===== config.mk =====
export PLATFORM = ihp-sg13g2
export DESIGN_NAME = fetch_q
export DESIGN_NICKNAME = d
export VERILOG_FILES = /design/src/rtl/fetch_q_pkg.sv /design/src/rtl/fetch_q_fifo.sv /design/src/rtl/fetch_q.sv
export SDC_FILE = /design/constraint.sdc
export NUM_CORES = 1
export LEC_CHECK = 0
export BUFFER_PORTS_ARGS = -buffer_cell sg13g2_buf_2
export CORE_ASPECT_RATIO = 2
export CORE_MARGIN = 30
export CORE_UTILIZATION = 40
export CTS_BUF_LIST = sg13g2_buf_8
export CTS_CLUSTER_DIAMETER = 50
export DETAILED_ROUTE_END_ITERATION = 8
export PLACE_DENSITY = 0.62
export SETUP_SLACK_MARGIN = 0.05
export SYNTH_ARGS = -nofsm -noshare
export SYNTH_HDL_FRONTEND = slang
export SYNTH_HIERARCHICAL = 1
export SYNTH_SLANG_ARGS = --single-unit

===== constraint.sdc =====
create_clock -name clk -period 2.4 [get_ports clk]
set_input_delay 0.48 -clock clk [delete_from_list [all_inputs] [get_ports clk]]
set_output_delay 0.48 -clock clk [all_outputs]
set_load 0.02 [all_outputs]

===== src/rtl/fetch_q_pkg.sv =====
// rtl/fetch_q_pkg.sv - shared defaults and encodings for the fetch unit
package fetch_q_pkg;

  localparam int unsigned DEF_AW       = 32;
  localparam int unsigned DEF_IW       = 32;
  localparam logic [31:0] DEF_RESET_PC = 32'h0000_0000;
  // Canonical no-op (addi x0, x0, 0) for consumers that need a filler word.
  localparam logic [31:0] NOP_INS      = 32'h0000_0013;

endpackage


===== src/rtl/fetch_q_fifo.sv =====
// rtl/fetch_q_fifo.sv - synchronous prefetch FIFO with clear, occupancy and head outputs
module fetch_fifo #(
  parameter int unsigned DEPTH = 4,
  parameter int unsigned W     = 64,
  localparam int unsigned PW   = $clog2(DEPTH),
  localparam int unsigned CW   = PW + 1
) (
  input  logic          clk,
  input  logic          rst,
  input  logic          clear,
  input  logic          push,
  input  logic [W-1:0]  push_data,
  input  logic          pop,
  output logic [CW-1:0] occ,
  output logic          head_valid,
  output logic [W-1:0]  head_data
);

  logic [W-1:0]  mem_q [DEPTH];
  logic [W-1:0]  mem_d [DEPTH];
  logic [PW-1:0] rd_q, rd_d, wr_q, wr_d;
  logic [CW-1:0] occ_q, occ_d;
  logic          pop_ok;

  assign pop_ok     = pop && (occ_q != '0);
  assign occ        = occ_q;
  assign head_valid = (occ_q != '0);
  // Head reads zero when empty so the outputs stay quiet between bursts.
  assign head_data  = head_valid ? mem_q[rd_q] : '0;

  // Next-state: clear wins over push/pop; pointers wrap since DEPTH is a power of 2.
  always_comb begin
    mem_d = mem_q;
    rd_d  = rd_q;
    wr_d  = wr_q;
    occ_d = occ_q;
    if (clear) begin
      rd_d  = '0;
      wr_d  = '0;
      occ_d = '0;
    end else begin
      if (push) begin
        mem_d[wr_q] = push_data;
        wr_d        = wr_q + PW'(1);
      end
      if (pop_ok) begin
        rd_d = rd_q + PW'(1);
      end
      occ_d = occ_q + CW'(push) - CW'(pop_ok);
    end
  end

  // Control state registers.
  always_ff @(posedge clk) begin
    if (rst) begin
      rd_q  <= '0;
      wr_q  <= '0;
      occ_q <= '0;
    end else begin
      rd_q  <= rd_d;
      wr_q  <= wr_d;
      occ_q <= occ_d;
    end
  end

  // Storage is pure datapath and needs no reset.
  always_ff @(posedge clk) begin
    mem_q <= mem_d;
  end

  // A push into a full queue means the upstream credit logic is broken.
  a_no_overflow : assert property (@(posedge clk) disable iff (rst)
    !(push && !clear && (occ_q == CW'(DEPTH))));

endmodule


===== src/rtl/fetch_q.sv =====
// rtl/fetch_q.sv - instruction fetch unit with credit-controlled prefetch queue
module fetch_q
  import fetch_q_pkg::*;
#(
  parameter int unsigned   AW       = DEF_AW,
  parameter int unsigned   IW       = DEF_IW,
  parameter int unsigned   DEPTH    = 4,
  parameter logic [AW-1:0] RESET_PC = AW'(DEF_RESET_PC),
  parameter bit            REL_JMP  = 1'b1
) (
  input  logic          clk,
  input  logic          rst,
  input  logic          flush,
  input  logic          redirect_en,
  input  logic [AW-1:0] redirect_addr,
  output logic          imem_en,
  output logic [AW-1:0] imem_addr,
  input  logic [IW-1:0] imem_rdata,
  output logic          out_valid,
  input  logic          out_ready,
  output logic [IW-1:0] out_ins,
  output logic [AW-1:0] out_pc
);

  localparam int unsigned   CW      = $clog2(DEPTH) + 1;
  localparam logic [CW:0]   DEPTH_C = (CW + 1)'(DEPTH);

  logic [AW-1:0]    pc_q, pc_d;
  logic [AW-1:0]    req_pc_q, req_pc_d;
  logic             inflight_q, inflight_d;
  logic             drop_q, drop_d;
  logic [CW-1:0]    occ;
  logic             restart;
  logic             credit;
  logic             push;
  logic [AW-1:0]    target;
  logic [IW+AW-1:0] head_data;

  assign restart = flush || redirect_en;
  // Registered occupancy plus the outstanding request must leave room for its response.
  assign credit  = ({1'b0, occ} + {{CW{1'b0}}, inflight_q}) < DEPTH_C;
  assign imem_en   = !rst && !restart && credit;
  assign imem_addr = pc_q;
  assign push      = inflight_q && !drop_q;
  assign target    = REL_JMP ? (out_pc + redirect_addr) : redirect_addr;
  assign out_ins   = head_data[IW+AW-1:AW];
  assign out_pc    = head_data[AW-1:0];

  // PC / request tracking: flush beats redirect beats sequential issue.
  always_comb begin
    pc_d       = pc_q;
    req_pc_d   = req_pc_q;
    inflight_d = 1'b0;
    drop_d     = 1'b0;
    if (flush) begin
      pc_d   = RESET_PC;
      drop_d = inflight_q;
    end else if (redirect_en) begin
      pc_d   = target;
      drop_d = inflight_q;
    end else if (imem_en) begin
      pc_d       = pc_q + AW'(1);
      req_pc_d   = pc_q;
      inflight_d = 1'b1;
    end
  end

  // Fetch-side state registers.
  always_ff @(posedge clk) begin
    if (rst) begin
      pc_q       <= RESET_PC;
      req_pc_q   <= RESET_PC;
      inflight_q <= 1'b0;
      drop_q     <= 1'b0;
    end else begin
      pc_q       <= pc_d;
      req_pc_q   <= req_pc_d;
      inflight_q <= inflight_d;
      drop_q     <= drop_d;
    end
  end

  fetch_fifo #(
    .DEPTH (DEPTH),
    .W     (IW + AW)
  ) u_fifo (
    .clk        (clk),
    .rst        (rst),
    .clear      (restart),
    .push       (push),
    .push_data  ({imem_rdata, req_pc_q}),
    .pop        (out_ready),
    .occ        (occ),
    .head_valid (out_valid),
    .head_data  (head_data)
  );

  // A relative jump needs a valid head to take its base address from.
  a_rel_needs_head : assert property (@(posedge clk) disable iff (rst)
    (REL_JMP && redirect_en && !flush) |-> out_valid);

endmodule


==> impl_metrics.tcl, run 1 <==
set metrics [dict create \
    yosysTopAreaCell "dfrbpq_1" \
    io_buffers 166 \
    synth-seq-cells 329 \
    h-tree-depth 3 \
    grt_pass1_wl_um 95780 \
    finClkSkew_ps 11.32 \
    gr-total-overflow 0 \
    worstReg2RegStart "u_fifo/rd_q[0]$_SDFFE_PP0P_" \
    drv_fanout 0 \
    p_comb_share_pct 4.7 \
    path_max_fanout 7 \
    num-fill-cells 4482 \
    dieArea_um2 118200 \
    avgSynthCellArea_um2 22.73 \
    critical_path_class "reg2reg" \
    firstDrtPassIters 5 \
    final_util_pct 47.39 \
    status "completed" \
    clk_pin_slew_worst_paths_ps 30 \
    p_per_area_nw_per_um2 315.4 \
    timing.rr.end "imem_addr[30]$_SDFFE_PP0P_" \
    grt_max_degree 9 \
    boundaryPins 167 \
    p_int_mw 9.786 \
    vias 12120 \
    endpoint "imem_addr[30]$_SDFFE_PP0P_" \
    area_growth_pct 17.14 \
    final_nets 2136 \
    routed_via_density 5.825 \
    drc 0 \
    start_util_pct 40.46 \
    grt.total_usage_pct 7.160 \
    p_leak_nw 2752 \
    tap_cells 0 \
    seq_area_frac_synth_pct 51.12 \
    hold_viol_final 0 \
    metal4_usage_pct 0.09401 \
    fp.dieH_um 457.0 \
    fin_crit_sh_pct 99.89 \
    cts_hold_buf 0 \
    synthTopCellsByArea "dfrbpq_1 51%, mux2_1 15%, mux4_1 7.7%" \
    cp.required_ps 2590 \
    peakVddDrop_uv 5196 \
    synth_top_area_share_pct 51.12 \
    finalMaxSlewViolations 0 \
    ff_latch_area_um2 16120 \
    ys.warnings.count 4 \
    syn_area_um2 31530 \
    wl_per_cell_um 31.24 \
    cp-start-kind "register" \
    grt_use_metal3_pct 10.45 \
    cts-buffers-inserted 57 \
    synth_ff_type "dfrbpq_1" \
    crit_path_end_kind "register" \
    dieWidth_um 258.5 \
    critPathArrivalTime_ps 2580 \
    place_ws_ps -85.57 \
    setup_viol 0 \
    worstSkewPairLatency_ps 310 \
    top_usage_layer "Metal2" \
    reg2regPathDepth 17 \
    route.final.wire_length_um 65010 \
    multi_input_area_um2 13210 \
    core_um2 77930 \
    dp_hpwl_um 51090 \
    synth_cell_types 40 \
    maxSlewHeadroom_pct 86.62 \
    drive_above_1_share_pct 15.67 \
    rsz0062_at_grt "yes" \
    place.gp.congestion 0.5375 \
    grt_pass1_vias 12670 \
    startpoint "u_fifo/rd_q[0]$_SDFFE_PP0P_" \
    cts-root-buf "buf_8" \
    fin_crit_ps 2397 \
    worst_pin_slew_ps 335.5 \
    clock_sinks 329 \
    clock_path_buffers 3 \
    antenna_found_initial 0 \
    swShare_pct 15.97 \
    max_freq_ghz 0.4171 \
    drtAntennaViolNets 0 \
    sequentialPowerShare_pct 66.1 \
    cts_tree "done" \
    initialDrtViolationCount 635 \
    antenna_cells 0 \
    netlist_instances 1387 \
    gr-usage-metal2_pct 18.90 \
    placementRows 104 \
    cap_violations 0 \
    layout_setup_ws_ps 2.581 \
    r2r_setup_slack_ps 3 \
    place_area_um2 35050 \
    switchingPower_mw 1.860 \
    clockPowerShare_pct 29.3 \
    design_area_um2 36930 \
    min_path_type "reg2reg" \
]
worst min path at each step:
stage	startpoint	end	slack, ps	cells past startpoint
finish	u_fifo/mem_q[149]$_DFFE_PP_	u_fifo/mem_q[149]$_DFFE_PP_	320	1
global route	imem_rdata[10]	u_fifo/mem_q[106]$_DFFE_PP_	320	2
CTS	u_fifo/mem_q[198]$_DFFE_PP_	u_fifo/mem_q[198]$_DFFE_PP_	320	1
detailed placement	u_fifo/mem_q[225]$_DFFE_PP_	u_fifo/mem_q[225]$_DFFE_PP_	310	1
global placement	u_fifo/mem_q[115]$_DFFE_PP_	u_fifo/mem_q[115]$_DFFE_PP_	310	1
floorplan	u_fifo/mem_q[131]$_DFFE_PP_	u_fifo/mem_q[131]$_DFFE_PP_	300	1
critical path: stages (launching register included):
cell and delay, ps:
dfrbpq_2 200, buf_8 100, buf_16 90, mux4_1 230, and2_2 110, a21o_1 120, a221oi_1 160, nor2_1 80
or3_2 220, a221oi_1 170, buf_4 160, a221oi_1 80, buf_4 120, nor2_2 60, a221oi_1 100, buf_1 100
xnor2_1 90, a21oi_1 80
cells in the mapped netlist, types with 10 or more instances:
| master | number |
|---|---|
| a21o_1 | 11 |
| a21oi_1 | 75 |
| a221oi_1 | 11 |
| and2_1 | 76 |
| buf_1 | 36 |
| buf_16 | 30 |
| buf_2 | 12 |
| buf_4 | 11 |
| buf_8 | 10 |
| dfrbpq_1 | 329 |
| inv_1 | 24 |
| mux2_1 | 258 |
| mux4_1 | 64 |
| nand2_1 | 112 |
| nand2b_1 | 11 |
| nand3_1 | 23 |
| nand4_1 | 15 |
| nor2_1 | 63 |
| nor2b_1 | 10 |
| nor3_1 | 21 |
| o21ai_1 | 42 |
| or2_1 | 10 |
| xnor2_1 | 62 |
| xor2_1 | 30 |
what timing repair did:
action,in CTS,in global routing
pin swaps,12,27
gates resized for setup,19,17
endpoints found under the setup margin,28,33
setup buffers,12,13
endpoints found under the hold margin,0,0
cell type report:
| type | instances | area share (%) |
|---|---|---|
| Inverter | 25 | 0.3832 |
| Timing Repair Buffer | 393 | 9.550 |
| Clock buffer | 60 | 3.832 |
| Multi-Input combinational cell | 932 | 35.77 |
| Sequential cell | 329 | 43.66 |
| Tie cell | 329 | 6.465 |
| Clock inverter | 13 | 0.3439 |
kinds of logic after synthesis:
kind of cell,count (synthesis),share of synthesized area [%]
xor+xnor,92,4.236
flops,329,51.12
buf+inv,124,7.193
compound gates,145,4.534
simple gates,373,10.29
mux,322,22.58
other cells,2,0.04604
power groups by stage:
stage               clock, mW  sequential, mW  combinational, mW
detailed placement          0            7.77              0.530
global placement            0            7.77              0.525
CTS                      3.46            7.69              0.535
finish                   3.41            7.70              0.542
global route             3.67            7.70              0.596
floorplan                   0            7.75              0.375
registers in the layout (all words and copies together) (netlist names):
register,flops
u_fifo/mem_q,256
inflight_q,1
u_fifo/wr_q,2
drop_q,1
u_fifo/rd_q,2
req_pc_q,32
u_fifo/occ,3
imem_addr,32
layer usage:
metal   wire length (µm)  vias to the layer above
Metal1                 -                     6267
Metal2             36590                     5599
Metal3             26680                      253
Metal4              1728                        2
Metal5                 9                        -
per-stage QoR:
| step | power (mW) | TNS, ps | hold slack [ps] | std cells |
|---|---|---|---|---|
| final | 11.65 | 0 | 315.6 | 2081 |
| after floorplan | 8.128 | -1.132 | 298.5 | 1714 |
| after global placement | 8.291 | -73.51 | 307.7 | 1986 |
| after global routing | 11.96 | -1104 | 316.9 | 2081 |
| after detailed placement | 8.301 | -416.9 | 309.2 | 1986 |
| after CTS | 11.69 | -15.82 | 319.1 | 2071 |
cell usage in the layout, fill, tap and decap left out, types with 3 or more instances in the layout:
| cell | instances |
|---|---|
| tiehi | 329 |
| dfrbpq_1 | 326 |
| mux2_1 | 258 |
| buf_2 | 203 |
| buf_1 | 171 |
| nand2_1 | 111 |
| a21oi_1 | 72 |
| and2_1 | 68 |
| buf_8 | 65 |
| mux4_1 | 64 |
| nor2_1 | 63 |
| xnor2_1 | 62 |
| o21ai_1 | 42 |
| xor2_1 | 30 |
| inv_1 | 26 |
| nand3_1 | 23 |
| nor3_1 | 18 |
| nand4_1 | 15 |
| a221oi_1 | 11 |
| a21o_1 | 11 |
| nand2b_1 | 11 |
| or2_1 | 10 |
| buf_4 | 10 |
| nor2b_1 | 9 |
| nor3_2 | 8 |
| inv_4 | 8 |
| and2_2 | 8 |
| a22oi_1 | 5 |
| and3_1 | 5 |
| and4_1 | 5 |
| a21oi_2 | 4 |
| buf_16 | 4 |
| or4_1 | 3 |
| nor4_1 | 3 |
| nor4_2 | 3 |
| inv_2 | 3 |
| dfrbpq_2 | 3 |
(Power assumes the default switching activity.)
==> run 2: changes to the inputs <==
--- a/config.mk
+++ b/config.mk
@@ -5,12 +5,13 @@
 export SDC_FILE = /design/constraint.sdc
 export NUM_CORES = 1
 export LEC_CHECK = 0
+export ABC_AREA = 1
 export BUFFER_PORTS_ARGS = -buffer_cell sg13g2_buf_2
 export CORE_ASPECT_RATIO = 2
 export CORE_MARGIN = 30
 export CORE_UTILIZATION = 40
 export CTS_BUF_LIST = sg13g2_buf_8
-export CTS_CLUSTER_DIAMETER = 50
+export CTS_CLUSTER_DIAMETER = 30
 export DETAILED_ROUTE_END_ITERATION = 8
 export PLACE_DENSITY = 0.62
 export SETUP_SLACK_MARGIN = 0.05
==> run 2 against run 1 <==
  * The flow now finishes with violations (max-fanout violations, negative setup slack)
  * Critical path depth up 23
  * Setup slack worse by 710 ps
  * Clock power up 57%
  * Via count rose by 33%
==> impl_metrics.tcl, run 2 <==
set metrics [dict create \
    p_per_area_nw_per_um2 334.8 \
    clock_sinks 329 \
    antenna_found_initial 0 \
    wl_metal3_um 31360 \
    synth_cell_types 32 \
    yosysTopAreaCell "dfrbpq_1" \
    fp.dieH_um 453.7 \
    routed_via_density 5.178 \
    finClkSkew_ps 10.99 \
    clk_pin_slew_worst_paths_ps 30 \
    vias 16100 \
    dieArea_um2 116600 \
    drv_fanout 1 \
    critical_path_class "reg2reg" \
    synth-seq-cells 329 \
    fin_tns_setup_ps -12270 \
    area_growth_pct 32.48 \
    rsz0062_at_grt "yes" \
    synth_common_cells "394 x o21ai_1, 341 x nand2_1, 329 x dfrbpq_1" \
    finalMaxSlewViolations 0 \
    yosys.cell_count.top_type "o21ai_1" \
    h-tree-depth 4 \
    num-fill-cells 4518 \
    drive_above_1_share_pct 15.02 \
    status "finished with violations" \
    hold_viol_final 0 \
    largest_reg_flops 256 \
    synth_compound_area_share_pct 19.15 \
    io_buffers 166 \
    place_area_um2 36870 \
    cts-buffers-inserted 88 \
    synth_top_area_share_pct 51.98 \
    clock_path_buffers 3 \
    yosys.area_share.xor_xnor_pct 1.919 \
    final_util_pct 53.23 \
    max_freq_ghz 0.3221 \
    worstReg2RegStart "u_fifo/rd_q[0]$_SDFFE_PP0P_" \
    p_leak_nw 2448 \
    route.final.wire_length_um 68180 \
    final_common_cell "buf_1" \
    final_cell_mix "484 x buf_1, 394 x o21ai_1, 329 x tiehi" \
    cpPeakStageDelay_ps 210 \
    worst_pin_slew_ps 431.1 \
    crit_path_end_kind "register" \
    final_nets 3120 \
    maxSlewHeadroom_pct 82.81 \
    drtAntennaViolNets 0 \
    dieWidth_um 256.9 \
    synth_mux_area_share_pct 0 \
    synth_ff_type "dfrbpq_1" \
    metal2_length_um 34960 \
    setup_viol 37 \
    critPathSlowestCell "dfrbpq_2" \
    drc 0 \
    r2r_setup_slack_ps -700 \
    cts_tree "done" \
    peakVddDrop_uv 8492 \
    worstSkewPairLatency_ps 350 \
    grt.total_usage_pct 7.713 \
    path_max_fanout 7 \
    fin_crit_ps 3105 \
    fin_crit_sh_pct 129.4 \
    violations "max-fanout violations, negative setup slack" \
    hold_ws_ps 284.2 \
    cp-start-kind "register" \
    boundaryPins 167 \
    min_path_type "reg2reg" \
    synth_comb_area_leader "compound AO/OA/AOI/OAI gates" \
    tap_cells 0 \
    netlist_instances 2056 \
    start_util_pct 40.18 \
    seq_area_frac_synth_pct 51.98 \
    cp.required_ps 2620 \
    min_from "u_fifo/mem_q[255]$_DFFE_PP_" \
    layout_setup_ws_ps -704.7 \
    wl_per_cell_um 21.93 \
    placementRows 104 \
    dp_hpwl_um 51330 \
    synth-simple-area-share_pct 18.29 \
    metal4_length_um 1853 \
    ys.warnings.count 4 \
    regMostFlops "u_fifo/mem_q" \
    avgSynthCellArea_um2 15.08 \
    initialDrtViolationCount 741 \
    cts-root-buf "buf_8" \
    grt_max_degree 17 \
    finalPower_mw 13.75 \
    antenna_cells 0 \
    cap_violations 0 \
    syn_area_um2 31010 \
    cpMostUsedCell "nand2_2" \
    synthTopCellsByArea "dfrbpq_1 52%, o21ai_1 12%, nand2_1 8.0%" \
    grt_pass1_vias 16590 \
    critPathArrivalTime_ps 3320 \
    gr-total-overflow 0 \
    startpoint "u_fifo/rd_q[0]$_SDFFE_PP0P_" \
    firstDrtPassIters 5 \
    place.gp.congestion 0.5127 \
    design_area_um2 41080 \
    grt_pass1_wl_um 106900 \
    core_um2 77180 \
]
[run 2: cell count changes after synthesis, moves of 64 or more]
cell,delta
o21ai_1,+352
a21oi_1,+141
mux2_1,-258
nand2_1,+229
mux4_1,-64
nand3_1,+65
and2_1,-69
inv_1,+192
nand2b_1,+127
[run 2: power by group]
part	switching, mW	internal [mW]	total [mW]
registers	0.0702	7.70	7.77
clock network	1.93	3.42	5.35
logic	0.389	0.245	0.634
[run 2: cell type report]
cell class                      instances  area, µm²  share of cell area [%]
Multi-Input combinational cell       1368      12420                   30.23
Inverter                              226       1256                   3.057
Timing Repair Buffer                  709       5978                   14.55
Sequential cell                       329      16120                   39.24
Clock buffer                          108       2547                   6.201
Tie cell                              329       2388                   5.813
Clock inverter                         40      370.1                  0.9011
[run 2: cells by family after synthesis]
group	Yosys count
other	2
xor gates and xnor gates	41
DFF	329
AOI/OAI and AO/OA	638
and+or+nand+nor	689
buffers and inverters	357
[run 2: worst max-delay path: cells and delay by family, from the launching register on]
| kind | cells | cell delay, ps |
|---|---|---|
| simple gates | 33 | 2130 |
| buf+inv | 2 | 140 |
| compound gates | 4 | 320 |
| xor+xnor | 1 | 160 |
| flops | 1 | 210 |
[run 2: worst paths after layout]
check,cells after the start,endpoint
max,40,imem_addr[31]$_SDFFE_PP0P_
min,2,u_fifo/mem_q[255]$_DFFE_PP_
max reg2reg,40,imem_addr[31]$_SDFFE_PP0P_
min reg2reg,2,u_fifo/mem_q[255]$_DFFE_PP_
[run 2: layer usage]
metal	part of all wire (%)	up-vias	global-route usage, %
Metal1	-	8739	-
Metal2	51	7112	18.15
Metal3	46	247	12.89
Metal4	2.7	0	0.2908
Metal5	0	-	0
[run 2: what timing repair did]
action / CTS / global route
setup buffers: 148 / 38
cloned: 0 / 0
gates resized for setup: 40 / 58
setup endpoints to repair: 57 / 67
hold buffers: 0 / 0
pin swaps: 27 / 31
[run 2: stage by stage]
| stage | setup slack [ps] | cells |
|---|---|---|
| after floorplan | -454.9 | 2383 |
| after global placement | -572.0 | 2857 |
| after detailed placement | -658.8 | 2857 |
| after CTS | -576.4 | 3146 |
| after global routing | -1012 | 3109 |
| final | -704.7 | 3109 |
